==> src/rtl/a5_keystream_gen_pkg.sv <==
// a5_keystream_gen_pkg
// Shared defaults for the A5/1-style keystream generator: register widths,
// feedback tap masks, clocking-bit indices, run lengths, FSM state encoding
// and the majority helper used for irregular clocking.
package a5_keystream_gen_pkg;

  localparam int             DEF_R1_BITS = 19;
  localparam logic [18:0]    DEF_R1_TAPS = 19'h72000;
  localparam int             DEF_R1_CLK  = 8;
  localparam int             DEF_R2_BITS = 22;
  localparam logic [21:0]    DEF_R2_TAPS = 22'h300000;
  localparam int             DEF_R2_CLK  = 10;
  localparam int             DEF_R3_BITS = 23;
  localparam logic [22:0]    DEF_R3_TAPS = 23'h700080;
  localparam int             DEF_R3_CLK  = 10;

  localparam int DEF_KEY_BITS   = 64;
  localparam int DEF_FRAME_BITS = 22;
  localparam int DEF_WARMUP     = 100;
  localparam int DEF_KS_BITS    = 228;

  typedef enum logic [2:0] {
    ST_IDLE  = 3'd0,
    ST_KEY   = 3'd1,
    ST_FRAME = 3'd2,
    ST_WARM  = 3'd3,
    ST_KS    = 3'd4
  } a5_state_t;

  // Majority of three clocking bits.
  function automatic logic maj3(input logic a, input logic b, input logic c);
    return (a & b) | (a & c) | (b & c);
  endfunction

endpackage

==> src/rtl/a5_keystream_gen_if.sv <==
// a5_keystream_gen_if
// Bundles the control/data inputs and the keystream valid/ready handshake.
//   master : front-end/consumer side (drives start, key, frame, ks_ready[, abort])
//   slave  : generator side (drives busy, ks_bit, ks_valid, done)
// Optional macro A5_ABORT_EN adds the abort signal.
interface a5_keystream_gen_if
  import a5_keystream_gen_pkg::*;
#(
  parameter int KEY_BITS   = DEF_KEY_BITS,
  parameter int FRAME_BITS = DEF_FRAME_BITS
);
  logic                  start;
  logic [KEY_BITS-1:0]   key;
  logic [FRAME_BITS-1:0] frame;
  logic                  busy;
  logic                  ks_bit;
  logic                  ks_valid;
  logic                  ks_ready;
  logic                  done;
`ifdef A5_ABORT_EN
  logic                  abort;

  modport master (output start, key, frame, ks_ready, abort,
                  input  busy, ks_bit, ks_valid, done);
  modport slave  (input  start, key, frame, ks_ready, abort,
                  output busy, ks_bit, ks_valid, done);
`else
  modport master (output start, key, frame, ks_ready,
                  input  busy, ks_bit, ks_valid, done);
  modport slave  (input  start, key, frame, ks_ready,
                  output busy, ks_bit, ks_valid, done);
`endif
endinterface

==> src/rtl/a5_keystream_gen_lfsr_stage.sv <==
// a5_lfsr_stage
// One clock-controlled LFSR stage. Shifts left; the new LSB is the XOR of
// the tapped bits with d.
//   clk, reset : clock, async active-high reset (state zero)
//   load       : synchronous clear of the whole register
//   clk_en     : step this cycle
//   d          : bit mixed into the feedback
//   q          : current MSB (stage output)
//   q_pre      : bit that becomes the MSB if the stage steps
//   clk_bit_o  : clocking bit for majority voting
module a5_lfsr_stage #(
  parameter int              BITS = 19,
  parameter logic [BITS-1:0] TAPS = 19'h72000,
  parameter int              CLK  = 8
) (
  input  logic clk,
  input  logic reset,
  input  logic load,
  input  logic clk_en,
  input  logic d,
  output logic q,
  output logic q_pre,
  output logic clk_bit_o
);
  logic [BITS-1:0] state;
  logic            fb;

  assign fb        = (^(state & TAPS)) ^ d;
  assign q         = state[BITS-1];
  assign q_pre     = state[BITS-2];
  assign clk_bit_o = state[CLK];

  // Register update: clear has priority over stepping.
  always_ff @(posedge clk or posedge reset) begin
    if (reset) begin
      state <= '0;
    end else if (load) begin
      state <= '0;
    end else if (clk_en) begin
      state <= {state[BITS-2:0], fb};
    end else begin
      state <= state;
    end
  end
endmodule

==> src/rtl/a5_keystream_gen.sv <==
// a5_keystream_gen
// A5/1-style keystream generator: three majority-clocked LFSR stages and a
// sequencer (IDLE -> KEY -> FRAME -> WARM -> KS) that emits KS_BITS bits over
// a valid/ready handshake.
//   clk, reset : clock, async active-high reset
//   bus        : a5_keystream_gen_if.slave (start, key, frame, busy,
//                ks_bit, ks_valid, ks_ready, done[, abort])
// Optional macro A5_ABORT_EN: abort input returns to IDLE from any active state.
module a5_keystream_gen
  import a5_keystream_gen_pkg::*;
#(
  parameter int                 R1_BITS    = DEF_R1_BITS,
  parameter logic [R1_BITS-1:0] R1_TAPS    = DEF_R1_TAPS,
  parameter int                 R1_CLK     = DEF_R1_CLK,
  parameter int                 R2_BITS    = DEF_R2_BITS,
  parameter logic [R2_BITS-1:0] R2_TAPS    = DEF_R2_TAPS,
  parameter int                 R2_CLK     = DEF_R2_CLK,
  parameter int                 R3_BITS    = DEF_R3_BITS,
  parameter logic [R3_BITS-1:0] R3_TAPS    = DEF_R3_TAPS,
  parameter int                 R3_CLK     = DEF_R3_CLK,
  parameter int                 KEY_BITS   = DEF_KEY_BITS,
  parameter int                 FRAME_BITS = DEF_FRAME_BITS,
  parameter int                 WARMUP     = DEF_WARMUP,
  parameter int                 KS_BITS    = DEF_KS_BITS
) (
  input logic               clk,
  input logic               reset,
  a5_keystream_gen_if.slave bus
);
  localparam int MAX_A   = (KEY_BITS > FRAME_BITS) ? KEY_BITS : FRAME_BITS;
  localparam int MAX_B   = (WARMUP > KS_BITS) ? WARMUP : KS_BITS;
  localparam int CNT_MAX = (MAX_A > MAX_B) ? MAX_A : MAX_B;
  localparam int CNT_W   = $clog2(CNT_MAX + 1);

  localparam logic [CNT_W-1:0]      CNT_ONE    = CNT_W'(1);
  localparam logic [CNT_W-1:0]      KEY_LAST   = CNT_W'(KEY_BITS - 1);
  localparam logic [CNT_W-1:0]      FRAME_LAST = CNT_W'(FRAME_BITS - 1);
  localparam logic [CNT_W-1:0]      WARM_LAST  = CNT_W'(WARMUP - 1);
  localparam logic [CNT_W-1:0]      KS_LAST    = CNT_W'(KS_BITS - 1);
  localparam logic [KEY_BITS-1:0]   KEY_ONE    = KEY_BITS'(1);
  localparam logic [FRAME_BITS-1:0] FRAME_ONE  = FRAME_BITS'(1);

  a5_state_t        state;
  logic [CNT_W-1:0] cnt;
  logic             busy, ks_bit, ks_valid, done;

  logic       lfsr_load, din, maj, hs, final_hs, abort_hit, ks_next;
  logic [2:0] en, cbit, q, q_pre;

`ifdef A5_ABORT_EN
  assign abort_hit = bus.abort && (state != ST_IDLE);
`else
  assign abort_hit = 1'b0;
`endif

  assign maj      = maj3(cbit[0], cbit[1], cbit[2]);
  assign hs       = ks_valid && bus.ks_ready;
  assign final_hs = hs && (cnt == KS_LAST);
  // Post-step MSB of each stage: the shifted-in bit if it steps, else unchanged.
  assign ks_next  = (en[0] ? q_pre[0] : q[0]) ^ (en[1] ? q_pre[1] : q[1]) ^
                    (en[2] ? q_pre[2] : q[2]);

  // Stage control: clear, step enables and the mixed-in data bit per state.
  always_comb begin
    lfsr_load = 1'b0;
    en        = 3'b000;
    din       = 1'b0;
    if (abort_hit) begin
      lfsr_load = 1'b1;
    end else begin
      case (state)
        ST_IDLE:  lfsr_load = bus.start;
        ST_KEY: begin
          en  = 3'b111;
          din = |(bus.key & (KEY_ONE << cnt));
        end
        ST_FRAME: begin
          en  = 3'b111;
          din = |(bus.frame & (FRAME_ONE << cnt));
        end
        ST_WARM:  en = {cbit[2] == maj, cbit[1] == maj, cbit[0] == maj};
        ST_KS: begin
          if ((!ks_valid || bus.ks_ready) && !final_hs) begin
            en = {cbit[2] == maj, cbit[1] == maj, cbit[0] == maj};
          end else begin
            en = 3'b000;
          end
        end
        default:  lfsr_load = 1'b0;
      endcase
    end
  end

  a5_lfsr_stage #(.BITS(R1_BITS), .TAPS(R1_TAPS), .CLK(R1_CLK)) u_r1 (
    .clk(clk), .reset(reset), .load(lfsr_load), .clk_en(en[0]), .d(din),
    .q(q[0]), .q_pre(q_pre[0]), .clk_bit_o(cbit[0]));
  a5_lfsr_stage #(.BITS(R2_BITS), .TAPS(R2_TAPS), .CLK(R2_CLK)) u_r2 (
    .clk(clk), .reset(reset), .load(lfsr_load), .clk_en(en[1]), .d(din),
    .q(q[1]), .q_pre(q_pre[1]), .clk_bit_o(cbit[1]));
  a5_lfsr_stage #(.BITS(R3_BITS), .TAPS(R3_TAPS), .CLK(R3_CLK)) u_r3 (
    .clk(clk), .reset(reset), .load(lfsr_load), .clk_en(en[2]), .d(din),
    .q(q[2]), .q_pre(q_pre[2]), .clk_bit_o(cbit[2]));

  // Sequencer: state, phase counter and all registered outputs.
  always_ff @(posedge clk or posedge reset) begin
    if (reset) begin
      state    <= ST_IDLE;
      cnt      <= '0;
      busy     <= 1'b0;
      ks_bit   <= 1'b0;
      ks_valid <= 1'b0;
      done     <= 1'b0;
    end else begin
      done <= 1'b0;
      if (abort_hit) begin
        state    <= ST_IDLE;
        cnt      <= '0;
        busy     <= 1'b0;
        ks_valid <= 1'b0;
      end else begin
        case (state)
          ST_IDLE: begin
            if (bus.start) begin
              state <= ST_KEY;
              cnt   <= '0;
              busy  <= 1'b1;
            end
          end
          ST_KEY: begin
            if (cnt == KEY_LAST) begin
              state <= ST_FRAME;
              cnt   <= '0;
            end else begin
              cnt <= cnt + CNT_ONE;
            end
          end
          ST_FRAME: begin
            if (cnt == FRAME_LAST) begin
              state <= ST_WARM;
              cnt   <= '0;
            end else begin
              cnt <= cnt + CNT_ONE;
            end
          end
          ST_WARM: begin
            if (cnt == WARM_LAST) begin
              state <= ST_KS;
              cnt   <= '0;
            end else begin
              cnt <= cnt + CNT_ONE;
            end
          end
          ST_KS: begin
            if (final_hs) begin
              state    <= ST_IDLE;
              cnt      <= '0;
              busy     <= 1'b0;
              ks_valid <= 1'b0;
              done     <= 1'b1;
            end else if (hs) begin
              cnt      <= cnt + CNT_ONE;
              ks_bit   <= ks_next;
              ks_valid <= 1'b1;
            end else if (!ks_valid) begin
              // First bit of the run: nothing to accept yet.
              ks_bit   <= ks_next;
              ks_valid <= 1'b1;
            end
          end
          default: begin
            state <= ST_IDLE;
            cnt   <= '0;
          end
        endcase
      end
    end
  end

  assign bus.busy     = busy;
  assign bus.ks_bit   = ks_bit;
  assign bus.ks_valid = ks_valid;
  assign bus.done     = done;
endmodule

==> src/flat_wrapper.sv <==
// flat-port wrapper written by rule: the top's interface ports become plain ports
module a5_keystream_gen_flat import a5_keystream_gen_pkg::*;
#(
  parameter int                 R1_BITS    = DEF_R1_BITS,
  parameter logic [R1_BITS-1:0] R1_TAPS    = DEF_R1_TAPS,
  parameter int                 R1_CLK     = DEF_R1_CLK,
  parameter int                 R2_BITS    = DEF_R2_BITS,
  parameter logic [R2_BITS-1:0] R2_TAPS    = DEF_R2_TAPS,
  parameter int                 R2_CLK     = DEF_R2_CLK,
  parameter int                 R3_BITS    = DEF_R3_BITS,
  parameter logic [R3_BITS-1:0] R3_TAPS    = DEF_R3_TAPS,
  parameter int                 R3_CLK     = DEF_R3_CLK,
  parameter int                 KEY_BITS   = DEF_KEY_BITS,
  parameter int                 FRAME_BITS = DEF_FRAME_BITS,
  parameter int                 WARMUP     = DEF_WARMUP,
  parameter int                 KS_BITS    = DEF_KS_BITS
)
  (clk, reset, bus_start, bus_key, bus_frame, bus_ks_ready, bus_busy, bus_ks_bit, bus_ks_valid, bus_done);
  a5_keystream_gen_if #(.KEY_BITS(KEY_BITS), .FRAME_BITS(FRAME_BITS)) bus_i ();
  input logic clk;
  input logic reset;
  input wire logic [$bits(bus_i.start)-1:0] bus_start;
  input wire logic [$bits(bus_i.key)-1:0] bus_key;
  input wire logic [$bits(bus_i.frame)-1:0] bus_frame;
  input wire logic [$bits(bus_i.ks_ready)-1:0] bus_ks_ready;
  output wire logic [$bits(bus_i.busy)-1:0] bus_busy;
  output wire logic [$bits(bus_i.ks_bit)-1:0] bus_ks_bit;
  output wire logic [$bits(bus_i.ks_valid)-1:0] bus_ks_valid;
  output wire logic [$bits(bus_i.done)-1:0] bus_done;
  assign bus_i.start = bus_start;
  assign bus_i.key = bus_key;
  assign bus_i.frame = bus_frame;
  assign bus_i.ks_ready = bus_ks_ready;
  assign bus_busy = bus_i.busy;
  assign bus_ks_bit = bus_i.ks_bit;
  assign bus_ks_valid = bus_i.ks_valid;
  assign bus_done = bus_i.done;
  a5_keystream_gen #(.R1_BITS(R1_BITS), .R1_TAPS(R1_TAPS), .R1_CLK(R1_CLK), .R2_BITS(R2_BITS), .R2_TAPS(R2_TAPS), .R2_CLK(R2_CLK), .R3_BITS(R3_BITS), .R3_TAPS(R3_TAPS), .R3_CLK(R3_CLK), .KEY_BITS(KEY_BITS), .FRAME_BITS(FRAME_BITS), .WARMUP(WARMUP), .KS_BITS(KS_BITS)) u_core (.clk(clk), .reset(reset), .bus(bus_i));
endmodule
==> config.mk <==
export PLATFORM = ihp-sg13g2
export DESIGN_NAME = a5_keystream_gen_flat
export DESIGN_NICKNAME = d
export VERILOG_FILES = /design/src/rtl/a5_keystream_gen_pkg.sv /design/src/rtl/a5_keystream_gen_if.sv /design/src/rtl/a5_keystream_gen_lfsr_stage.sv /design/src/rtl/a5_keystream_gen.sv /design/src/flat_wrapper.sv
export SDC_FILE = /design/constraint.sdc
export NUM_CORES = 1
export LEC_CHECK = 0
export ABC_AREA = 1
export CORE_MARGIN = 25
export CORE_UTILIZATION = 55
export DETAILED_ROUTE_END_ITERATION = 10
export DONT_BUFFER_PORTS = 1
export PLACE_DENSITY_LB_ADDON = 0.15
export SETUP_SLACK_MARGIN = 0.3
export SYNTH_ARGS = -nofsm -noshare
export SYNTH_HDL_FRONTEND = slang
export SYNTH_SLANG_ARGS = --single-unit
==> constraint.sdc <==
create_clock -name clk -period 2.2 [get_ports clk]
set_input_delay 0.11 -clock clk [delete_from_list [all_inputs] [get_ports clk]]
set_output_delay 0.11 -clock clk [all_outputs]
set_load 0.02 [all_outputs]
==> metrics.md, run 1 <==
| Metric | Value |
|---|---|
| Via Count | `4310` |
| Crit path DAT | `approximately 2.0 ns` |
| Vias in the first global route | `approximately 4.3k` |
| Req. time, crit path | `2.40 ns` |
| Final setup fails | `0` |
| Cell Area, Synth | `0.00857 sq mm` |
| Vias per cell | `6.37` |
| Seq/Total Area, Yosys | `45.1%` |
| Final hold vios | `0` |
| Synthesized area per cell | `between 10 and 15 sq um` |
| Area leader, netlist | `dfrbpq_1` |
| Top cells by area, synth | `dfrbpq_1 45%, nand3_1 8.6%, nand2_1 8.6%` |
| Final Skew | `between 0.008 and 0.009 ns` |
| Total global-route track usage | `under 10%` |
| Largest net degree at the start of global routing | `17` |
| Hold path cells | `2` |
| CTS clock-pin slew for the worst setup and hold paths | `roughly 0.03 ns` |
| Starting Density | `57.0%` |
| Metal3 usage | `between 10 and 15%` |
| Final setup TNS | `0 ns` |
| Worst-Skew Late Latency | `about 0.33 ns` |
| Pleak | `401 nW` |
| Filler cells | `863` |
| Synthesis Warnings | `1` |
| Wirelength per Cell | `~27 um` |
| Slew Viols, Final | `0` |
| Global routing's busiest layer | `Metal2` |
| Mapped Nets | `718` |
| Mapped Cells | `628` |
| Final nets | `around 770` |
| HP Class | `input port to register` |
| Routability cong. | `between 0.5 and 0.6` |
| Pwr dens | `615 mW/mm^2` |
| Total power | `approximately 5.6 mW` |
| Core area | `between 0.015 and 0.02 sq mm` |
| First-pass GRT wire length | `28.5 mm` |
| Depth of the worst register-to-register path | `12` |
| Failing checks | `fanout limit` |
| Metal2 Wirelength | `between 9 and 10 mm` |
| DRT iter0 DRCs | `about 270` |
| Metal4 WL | `roughly 760 um` |
| Antenna violations before repair | `0` |
| Most frequent cells in the layout | `101 x nand2_1, 86 x inv_1, 81 x nand3_1` |
| Slew @ Worst Pin | `approximately 0.29 ns` |
| Worst setup SP type | `register` |
| Unrepaired setup endpoints after global routing | `false` |
| Grt Metal2 use | `between 20% and 30%` |
| Commonest non-fill, non-tap cell in the layout | `nand2_1` |
| Relative slew slack | `between 80% and 90%` |
| Die height | `175 um` |
| TritonCTS Buffers | `17` |
| Maximum clock rate | `around 570 MHz` |
| Worst vdd ir | `15.6 mV` |
| Synth-to-Final Area Change | `6.71%` |
| Tap cells | `0` |
| Clock buffer depth | `2` |
| Die Area | `approximately 0.031 sq mm` |
| Critical path class | `register to register` |
| MaxCap Viol Count | `0` |
| WHS | `roughly 0.014 ns` |
| Critical Path Fanout Max | `8` |
| CP Capture Type | `register` |
| Top-area cell type share of the netlist area | `between 40% and 50%` |
| Number of synthesized register bits | `approximately 80` |
| # diodes | `0` |
| First-pass DRT Iterations | `4` |
| Metal4 Usage GRT | `0%` |
| Die W | `between 150 and 200 um` |
| Fin crit period | `1.76 ns` |
| Port Buffers | `0` |
| Antenna-violating nets left | `0` |
| H-tree depth | `4` |
| Gr ovfl total | `0` |
| Final wirelength | `between 15 and 20 mm` |
| CTS root buf | `buf_4` |
| Ratio of cells with drive above 1 in the final layout | `11.1%` |
| Rows | `32` |
| Drt drc | `0` |
| Final period util | `between 80 and 90%` |
| Max-fanout violation count | `1` |
| Metal3 Wirelength | `approximately 8.3 mm` |
| Status | `finished, violations left` |
| Clock Sinks | `around 80` |
| Netlist cell types | `31` |
| Ports | `between 90 and 100` |
| CTS tree | `done` |
| Post-detail-place hpwl | `~15 mm` |
-- synth_stat cells, drive strengths merged --
cell,n
inv,95
buf,25
nand2,115
o21ai,75
nor3,34
nand2b,10
nor4,2
nor2,45
nand4,12
and2,1
or3,1
xnor2,7
nor2b,12
nand3,81
xor2,2
nand3b,1
a22oi,4
a21oi,21
dfrbpq,79
and3,6
-- critical path, stage by stage, from the launching register on --
cell	delay [ns]
dfrbpq_1	0.28
nand2_2	0.11
nor2_2	0.10
nand3_1	0.13
and2_2	0.13
o21ai_1	0.10
nand2_2	0.14
nand2b_2	0.05
nand2_2	0.12
nor2_2	0.15
inv_4	0.06
buf_1	0.13
o21ai_1	0.12
-- power by group --
part	switching, mW	internal, mW
clock network	0.360	0.549
registers	0.183	2.62
logic	1.27	0.652
total	1.81	3.82
-- routing by layer --
metal	share of wire, %	vias to the layer above
Metal1	-	2216
Metal5	0.076	-
Metal3	45	143
Metal4	4.1	2
Metal2	51	1949
-- area by class of cell --
type	count	area, sq um	share of cell area [%]
clock inverters	1	5.44	0.0595
inverters	95	568	6.21
clock buffers	17	392	4.28
repair buffers	56	450	4.92
multi-input cells	429	3860	42.1
flip-flops and latches	79	3880	42.4
-- final timing paths --
check	from	slack (ns)	endpoint
max	u_core.cnt[0]$_DFFE_PP0P_	0.44	u_core.u_r3.state[3]$_DFFE_PP0P_
min	bus_start	0.01	u_core.bus.busy$_DFFE_PP0P_
max reg2reg	u_core.cnt[0]$_DFFE_PP0P_	0.44	u_core.u_r3.state[3]$_DFFE_PP0P_
min reg2reg	u_core.u_r3.state[6]$_DFFE_PP0P_	0.29	u_core.u_r3.state[7]$_DFFE_PP0P_
max in group asynchronous	reset	1.51	u_core.u_r3.state[9]$_DFFE_PP0P_
min in group asynchronous	reset	0.08	u_core.u_r3.state[3]$_DFFE_PP0P_
-- sequential cells by signal, indices dropped and copies added (netlist names) --
name / cells
u_core.bus.busy: 1
u_core.bus.done: 1
u_core.bus.ks_bit: 1
u_core.bus.ks_valid: 1
u_core.cnt: 8
u_core.state: 3
u_core.u_r1.state: 19
u_core.u_r2.state: 22
u_core.u_r3.state: 23
-- per-stage QoR --
stage | util (%) | worst slack, ns | area, sq um | cells
6_report | 60.8 | 0.436 | 9150 | 677
5_1_grt | 60.8 | 0.297 | 9150 | 677
4_1_cts | 59.4 | 0.305 | 8930 | 656
3_5_place_dp | 56.6 | 0.310 | 8510 | 637
3_3_place_gp | 56.6 | 0.326 | 8510 | 637
2_1_floorplan | - | 0.511 | 8570 | 628
-- cells by family after synthesis --
kind of cell | Yosys count | share of synthesized area (%)
and+or+nand+nor | 320 | 32.5
buffers and inverters | 120 | 10.2
AOI/OAI and AO/OA | 100 | 10.7
DFF | 79 | 45.1
xor gates and xnor gates | 9 | 1.52
-- repair_timing --
action,CTS,global route
gates resized for setup,1,17
endpoints found under the hold margin,1,1
pin swaps,0,7
setup buffers,0,20
hold buffers,1,1
endpoints found under the setup margin,2,55
Power figures use the tool's default switching activity.
==> inputs of run 2 (changes only) <==
- clock period: 2.2 -> 1.6 ns (I/O delays scaled with it)
==> metrics.md, run 2 (same netlist as run 1, synthesis figures left out) <==
| Metric | Value |
|---|---|
| Rows | `32 (unchanged)` |
| Starting Density | `57.0% (unchanged)` |
| Routability cong. | `0.624 (was 0.597)` |
| Final setup fails | `0 (unchanged)` |
| CP Capture Type | `register (unchanged)` |
| Worst vdd ir | `20.3 mV (was 15.6 mV)` |
| Failing checks | `fanout limit (unchanged)` |
| Final wirelength | `19.9 mm (was 18.4 mm)` |
| Final Skew | `0.00493 ns (was 0.00895 ns)` |
| Top reg by flops | `u_core.u_r3.state (unchanged)` |
| TritonCTS Buffers | `17 (unchanged)` |
| Wirelength per Cell | `26.2 um (was 27.1 um)` |
| CTS root buf | `buf_4 (unchanged)` |
| Slowest cell delay on critical path | `0.21 ns (was 0.28 ns)` |
| Most frequent cells in the layout | `87 x buf_1, 85 x inv_1, 81 x nand3_1 (was 101 x nand2_1, 86 x inv_1, 81 x nand3_1)` |
| Final hold vios | `0 (unchanged)` |
| Most used cell, CP | `buf_1 (was nand2_2)` |
| Vias in the first global route | `4733 (was 4280)` |
| Antenna violations before repair | `0 (unchanged)` |
| HP Class | `input port to register (unchanged)` |
| Critical path class | `register to register (unchanged)` |
| Clock Sinks | `79 (unchanged)` |
| Ratio of cells with drive above 1 in the final layout | `23.4% (was 11.1%)` |
| Synth-to-Final Area Change | `21.1% (was 6.71%)` |
| Cell chain of the critical path | `nand2_2 > buf_2 > nor2_2 > nand3_1 > buf_1 > buf_1 > buf_1 > buf_1 > buf_1 > buf_1 > buf_1 > buf_1 > buf_1 > buf_1 > buf_2 > nor2b_2 > a21oi_2 (was nand2_2 > nor2_2 > nand3_1 > and2_2 > o21ai_1 > nand2_2 > nand2b_2 > nand2_2 > nor2_2 > inv_4 > buf_1 > o21ai_1)` |
| Slew Viols, Final | `0 (unchanged)` |
| Crit path DAT | `1.75 ns (was 1.96 ns)` |
| Vias per cell | `6.22 (was 6.37)` |
| Fin util | `69.0% (was 60.8%)` |
| Commonest non-fill, non-tap cell in the layout | `buf_1 (was nand2_1)` |
| Pwr dens | `883 mW/mm^2 (was 615 mW/mm^2)` |
| Ports | `94 (unchanged)` |
| Fin crit period | `1.54 ns (was 1.76 ns)` |
| Critical Path Fanout Max | `4 (was 8)` |
| Largest registers | `u_core.u_r3.state: 23 flops, u_core.u_r2.state: 22 flops, u_core.u_r1.state: 19 flops (unchanged)` |
| Clock buffer depth | `2 (unchanged)` |
| Tap cells | `0 (unchanged)` |
| Die height | `175 um (unchanged)` |
| Total power | `9.17 mW (was 5.63 mW)` |
| # diodes | `0 (unchanged)` |
| Post-detail-place hpwl | `15.0 mm (was 14.5 mm)` |
| Worst setup SP type | `register (unchanged)` |
| Core area | `0.0150 sq mm (unchanged)` |
| Slew @ Worst Pin | `0.244 ns (was 0.293 ns)` |
| CTS tree | `done (unchanged)` |
| First-pass DRT Iterations | `5 (was 4)` |
| Port Buffers | `0 (unchanged)` |
| Filler cells | `750 (was 863)` |
| Worst-Skew Late Latency | `0.33 ns (about the same)` |
| Die Area | `0.0306 sq mm (unchanged)` |
| Gr ovfl total | `0 (unchanged)` |
| Req. time, crit path | `1.81 ns (was 2.40 ns)` |
| Relative slew slack | `90.3% (was 88.3%)` |
| Pleak | `355 nW (was 401 nW)` |
| Crit-path slowest cell | `dfrbpq_2 (was dfrbpq_1)` |
| H-tree depth | `4 (unchanged)` |
| MaxCap Viol Count | `0 (unchanged)` |
| Unrepaired setup endpoints after global routing | `true (was false)` |
| CTS clock-pin slew for the worst setup and hold paths | `0.03 ns (about the same)` |
| Drt drc | `0 (unchanged)` |
| Status | `finished, violations left (unchanged)` |
| Total global-route track usage | `8.57% (was 8.05%)` |
| Via Count | `4730 (was 4310)` |
| Final nets | `852 (was 768)` |
| First-pass GRT wire length | `30.5 mm (was 28.5 mm)` |
| Final period util | `96.4% (was 80.2%)` |
| Die W | `175 um (unchanged)` |
| Max reg flops | `23 (unchanged)` |
| Max-fanout violation count | `1 (unchanged)` |
| Maximum clock rate | `648 MHz (was 567 MHz)` |
| DRT iter0 DRCs | `268 (was 267)` |
| Largest net degree at the start of global routing | `17 (unchanged)` |
| Antenna-violating nets left | `0 (unchanged)` |
[run 2: changes by cell type in the layout (fill, tap and decap cells not counted), sizes merged]
cell / before / now
dlygate4sd3: 2 / 1
buf: 71 / 156
[run 2: final timing paths]
kind                       depth (start not counted)                                end                              from  slack [ns]
max                                               17        u_core.bus.busy$_DFFE_PP0P_         u_core.cnt[0]$_DFFE_PP0P_        0.06
min                                                4      u_core.bus.ks_bit$_DFFE_PP0P_                      bus_ks_ready        0.04
max reg2reg                                       17        u_core.bus.busy$_DFFE_PP0P_         u_core.cnt[0]$_DFFE_PP0P_        0.06
min reg2reg                                        2   u_core.u_r3.state[4]$_DFFE_PP0P_  u_core.u_r3.state[4]$_DFFE_PP0P_        0.29
max in group asynchronous                          5   u_core.u_r2.state[3]$_DFFE_PP0P_                             reset        0.71
min in group asynchronous                          2  u_core.u_r2.state[20]$_DFFE_PP0P_                             reset        0.34
[run 2: critical path, delay by kind of cell (launching register included)]
| kind | cells | cell delay, ns |
|---|---|---|
| AND/OR/NAND/NOR | 4 | 0.31 |
| AO/OA/AOI/OAI | 1 | 0.05 |
| buffers and inverters | 12 | 0.84 |
| flip-flops | 1 | 0.21 |
[run 2: what timing repair did]
action                                  in CTS  in global routing
endpoints found under the hold margin        5                  0
hold buffers                                 1                  0
gates resized for setup                     82                 39
endpoints found under the setup margin      70                 76
setup buffers                               46                 18
pin swaps                                   22                 35
[run 2: area by class of cell]
cell class | instances | area [sq um] | area share [%]
Multi-Input combinational cell | 429 | 4100 | 39.5
Sequential cell | 79 | 3880 | 37.4
Timing Repair Buffer | 140 | 1410 | 13.6
Inverter | 95 | 584 | 5.63
Clock buffer | 17 | 392 | 3.78
Clock inverter | 1 | 5.44 | 0.0524
[run 2: report_power, final]
group / internal [mW] / switching [mW] / total (mW)
sequential: 3.60 / 0.245 / 3.85
combinational: 1.88 / 2.19 / 4.07
clock: 0.754 / 0.496 / 1.25
[run 2: per-layer routing]
layer	global-route usage, %	vias to the layer above	wire (um)
Metal4	0.188	2	908
Metal1	-	2389	-
Metal5	0	-	13
Metal3	14.2	163	9030
Metal2	20.6	2176	9990
[run 2: metrics by stage]
step	std cells	worst slack [ns]	cell area [sq um]	setup TNS, ns	hold WS (ns)
after floorplan	628	0.210	8640	0	0.263
after global placement	678	-0.0177	8870	-0.0504	0.279
after detailed placement	678	-0.0963	8870	-0.258	0.282
after CTS	743	0.102	10000	0	0.0265
after global routing	761	-0.0574	10400	-0.205	0.0482
final	761	0.0576	10400	0	0.0442
==> inputs of run 3 (changes only) <==
- CORE_UTILIZATION: 55 -> 57
- SYNTH_HIERARCHICAL: unset -> 1
==> metrics.md, run 3 <==
| Metric | Value |
|---|---|
| Gr ovfl total | `0 (unchanged)` |
| Worst setup SP type | `register (unchanged)` |
| CP Capture Type | `register (unchanged)` |
| Routability cong. | `0.610 (was 0.624)` |
| Max-fanout violation count | `1 (unchanged)` |
| Die W | `173 um (was 175 um)` |
| CTS tree | `done (unchanged)` |
| Final wirelength | `19.5 mm (was 19.9 mm)` |
| First-pass GRT wire length | `29.8 mm (was 30.5 mm)` |
| Ratio of cells with drive above 1 in the final layout | `27.6% (was 23.4%)` |
| # diodes | `0 (unchanged)` |
| Antenna violations before repair | `0 (unchanged)` |
| Ys flop type | `dfrbpq_1 (unchanged)` |
| Crit path DAT | `1.88 ns (was 1.75 ns)` |
| Critical Path Fanout Max | `5 (was 4)` |
| Pwr dens | `965 mW/mm^2 (was 883 mW/mm^2)` |
| Commonest non-fill, non-tap cell in the layout | `buf_1 (unchanged)` |
| Unrepaired setup endpoints after global routing | `true (unchanged)` |
| Largest net degree at the start of global routing | `17 (unchanged)` |
| Netlist cell types | `33 (was 31)` |
| Pleak | `330 nW (was 355 nW)` |
| Seq/Total Area, Yosys | `44.8% (was 45.1%)` |
| Fin cells | `773 (was 761)` |
| Req. time, crit path | `1.82 ns (was 1.81 ns)` |
| TritonCTS Buffers | `17 (unchanged)` |
| Post-synth top cells | `108 x nand2_1, 80 x nand3_1, 79 x dfrbpq_1 (was 101 x nand2_1, 87 x inv_1, 81 x nand3_1)` |
| Vias per cell | `6.25 (was 6.22)` |
| Largest registers | `u_core/u_r3/state: 23 flops, u_core/u_r2/state: 22 flops, u_core/u_r1/state: 19 flops (was u_core.u_r3.state: 23 flops, u_core.u_r2.state: 22 flops, u_core.u_r1.state: 19 flops)` |
| H-tree depth | `4 (unchanged)` |
| Post-detail-place hpwl | `14.4 mm (was 15.0 mm)` |
| Critical path class | `register to register (unchanged)` |
| Synthesized area per cell | `14.0 sq um (was 13.7 sq um)` |
| HP Class | `input port to async pin (was input port to register)` |
| Synth-to-Final Area Change | `25.4% (was 21.1%)` |
| Non-Filler Cell Area, Final | `0.0108 sq mm (was 0.0104 sq mm)` |
| Pre-CTS WS | `-0.0621 ns (was -0.0963 ns)` |
| Clock Sinks | `79 (unchanged)` |
| CTS root buf | `buf_4 (unchanged)` |
| Core area | `0.0148 sq mm (was 0.0150 sq mm)` |
| DRT iter0 DRCs | `356 (was 268)` |
| Mapped Nets | `707 (was 718)` |
| Worst vdd ir | `21.0 mV (was 20.3 mV)` |
| Relative slew slack | `90.0% (was 90.3%)` |
| Number of synthesized register bits | `79 (unchanged)` |
| Slew Viols, Final | `0 (unchanged)` |
| Count leader, synth | `nand2_1 (unchanged)` |
| Post-route worst setup slack | `-0.0646 ns (was 0.0576 ns)` |
| CTS clock-pin slew for the worst setup and hold paths | `0.03 ns (about the same)` |
| Drt drc | `0 (unchanged)` |
| Die Area | `0.0300 sq mm (was 0.0306 sq mm)` |
| Synthesis Warnings | `7 (was 1)` |
| Final hold vios | `0 (unchanged)` |
| Status | `finished, violations left (unchanged)` |
| Final Skew | `0.00754 ns (was 0.00493 ns)` |
| Fin util | `73.2% (was 69.0%)` |
| Wirelength per Cell | `25.3 um (was 26.2 um)` |
| Most frequent cells in the layout | `95 x buf_1, 80 x nand3_1, 72 x inv_1 (was 87 x buf_1, 85 x inv_1, 81 x nand3_1)` |
| Rows | `32 (unchanged)` |
| Top-area cell type share of the netlist area | `44.8% (was 45.1%)` |
| Vias in the first global route | `4612 (was 4733)` |
| Port Buffers | `0 (unchanged)` |
| Cell Area, Synth | `0.00864 sq mm (was 0.00857 sq mm)` |
| Die height | `173 um (was 175 um)` |
| Total power | `10.5 mW (was 9.17 mW)` |
| Top cells by area, synth | `dfrbpq_1 45%, nand2_1 9.1%, nand3_1 8.4% (was dfrbpq_1 45%, nand3_1 8.6%, nand2_1 8.6%)` |
| Ports | `94 (unchanged)` |
| Placed Cells | `672 (was 678)` |
| Final setup fails | `3 (was 0)` |
| Final nets | `850 (was 852)` |
| Maximum clock rate | `601 MHz (was 648 MHz)` |
| Final period util | `104% (was 96.4%)` |
| WHS | `0.0552 ns (was 0.0442 ns)` |
| Fin crit period | `1.66 ns (was 1.54 ns)` |
| Mapped Cells | `617 (was 628)` |
| First-pass DRT Iterations | `5 (unchanged)` |
| Clock buffer depth | `2 (unchanged)` |
| Max reg flops | `23 (unchanged)` |
| Starting Density | `58.4% (was 57.0%)` |
| Total global-route track usage | `8.42% (was 8.57%)` |
| Failing checks | `fanout limit, setup timing (was fanout limit)` |
| Depth of the worst register-to-register path | `20 (was 17)` |
| MaxCap Viol Count | `0 (unchanged)` |
| Area leader, netlist | `dfrbpq_1 (unchanged)` |
| Via Count | `4831 (was 4730)` |
| Slew @ Worst Pin | `0.252 ns (was 0.244 ns)` |
| Final setup TNS | `-0.147 ns (was 0 ns)` |
| Tap cells | `0 (unchanged)` |
| Worst-Skew Late Latency | `0.34 ns (was 0.33 ns)` |
| Dpl cell area | `0.00906 sq mm (was 0.00887 sq mm)` |
| Antenna-violating nets left | `0 (unchanged)` |
| Top reg by flops | `u_core/u_r3/state (was u_core.u_r3.state)` |
==> run 3: cell types whose count changed after synthesis, moves of 5 or more <==
cell     change
a21o_1       +6
nand2_2      +5
o21ai_1      -8
nor4_1       +6
nand4_1     +19
nor2_1      -10
nor2_2      +12
nor3_1      -12
nor2b_1      -8
inv_1       -11
a21oi_1     -10
nand2_1      +7
==> run 3: per-layer routing <==
metal | routed length [um] | up-vias | track usage, %
Metal4 | 899 | 6 | 0
Metal2 | 9670 | 2205 | 20.3
Metal3 | 8950 | 196 | 14.0
Metal1 | - | 2424 | -
Metal5 | 24 | - | 0
==> run 3: path summary, 6_finish.rpt <==
kind / startpoint / to / slack, ns
worst min register to register: u_core/u_r1/state[0]$_DFFE_PP0P_ / u_core/u_r1/state[1]$_DFFE_PP0P_ / 0.29
max in group asynchronous: reset / u_core/u_r2/state[0]$_DFFE_PP0P_ / 0.77
worst max-delay path: u_core/cnt[7]$_DFFE_PP0P_ / u_core/u_r3/state[0]$_DFFE_PP0P_ / -0.06
worst max register to register: u_core/cnt[7]$_DFFE_PP0P_ / u_core/u_r3/state[0]$_DFFE_PP0P_ / -0.06
min in group clk: bus_start / u_core/cnt[4]$_DFFE_PP0P_ / 0.07
worst min-delay path: reset / u_core/bus.ks_bit$_DFFE_PP0P_ / 0.06
==> run 3: final cells by class <==
type                            instances  area, sq um
Clock buffer                           31          494
Fill cell                             642         3970
Timing Repair Buffer                  143         1650
Multi-Input combinational cell        431         4250
Sequential cell                        79         3880
Clock inverter                          1         5.44
Inverter                               88          553
==> run 3: what timing repair did <==
| action | 4_1_cts | 5_1_grt |
|---|---|---|
| setup buffers | 32 | 34 |
| hold buffers | 3 | 0 |
| setup endpoints to repair | 67 | 71 |
| resized for setup | 80 | 51 |
| pin swaps | 29 | 43 |
| endpoints found under the hold margin | 7 | 0 |
==> run 3: cells by family after synthesis <==
family,count (synthesis),synth area share [%]
xor gates and xnor gates,7,1.18
and+or+nand+nor,336,34.9
DFF,79,44.8
buffers and inverters,107,9.51
AOI/OAI and AO/OA,88,9.57
==> run 3: power breakdown <==
part           internal, mW  switching, mW
logic                  2.44           2.62
clock network         0.853          0.544
registers              3.67          0.327
==> run 3: worst max-delay path, cell delays in order (launching register included) <==
cell and delay [ns]:
dfrbpq_2 0.20, buf_8 0.09, inv_8 0.02, nand4_1 0.03, buf_2 0.12, nor2_2 0.05
buf_1 0.07, nand2_1 0.03, nand4_1 0.08, nor2_1 0.09, nand2_1 0.09, nand2_2 0.04
nand2_2 0.05, nand2_2 0.04, nand2_2 0.05, nand2_2 0.03, nand2_2 0.09, xor2_1 0.13
nand2b_1 0.10, nand3_1 0.08, nand2_1 0.05
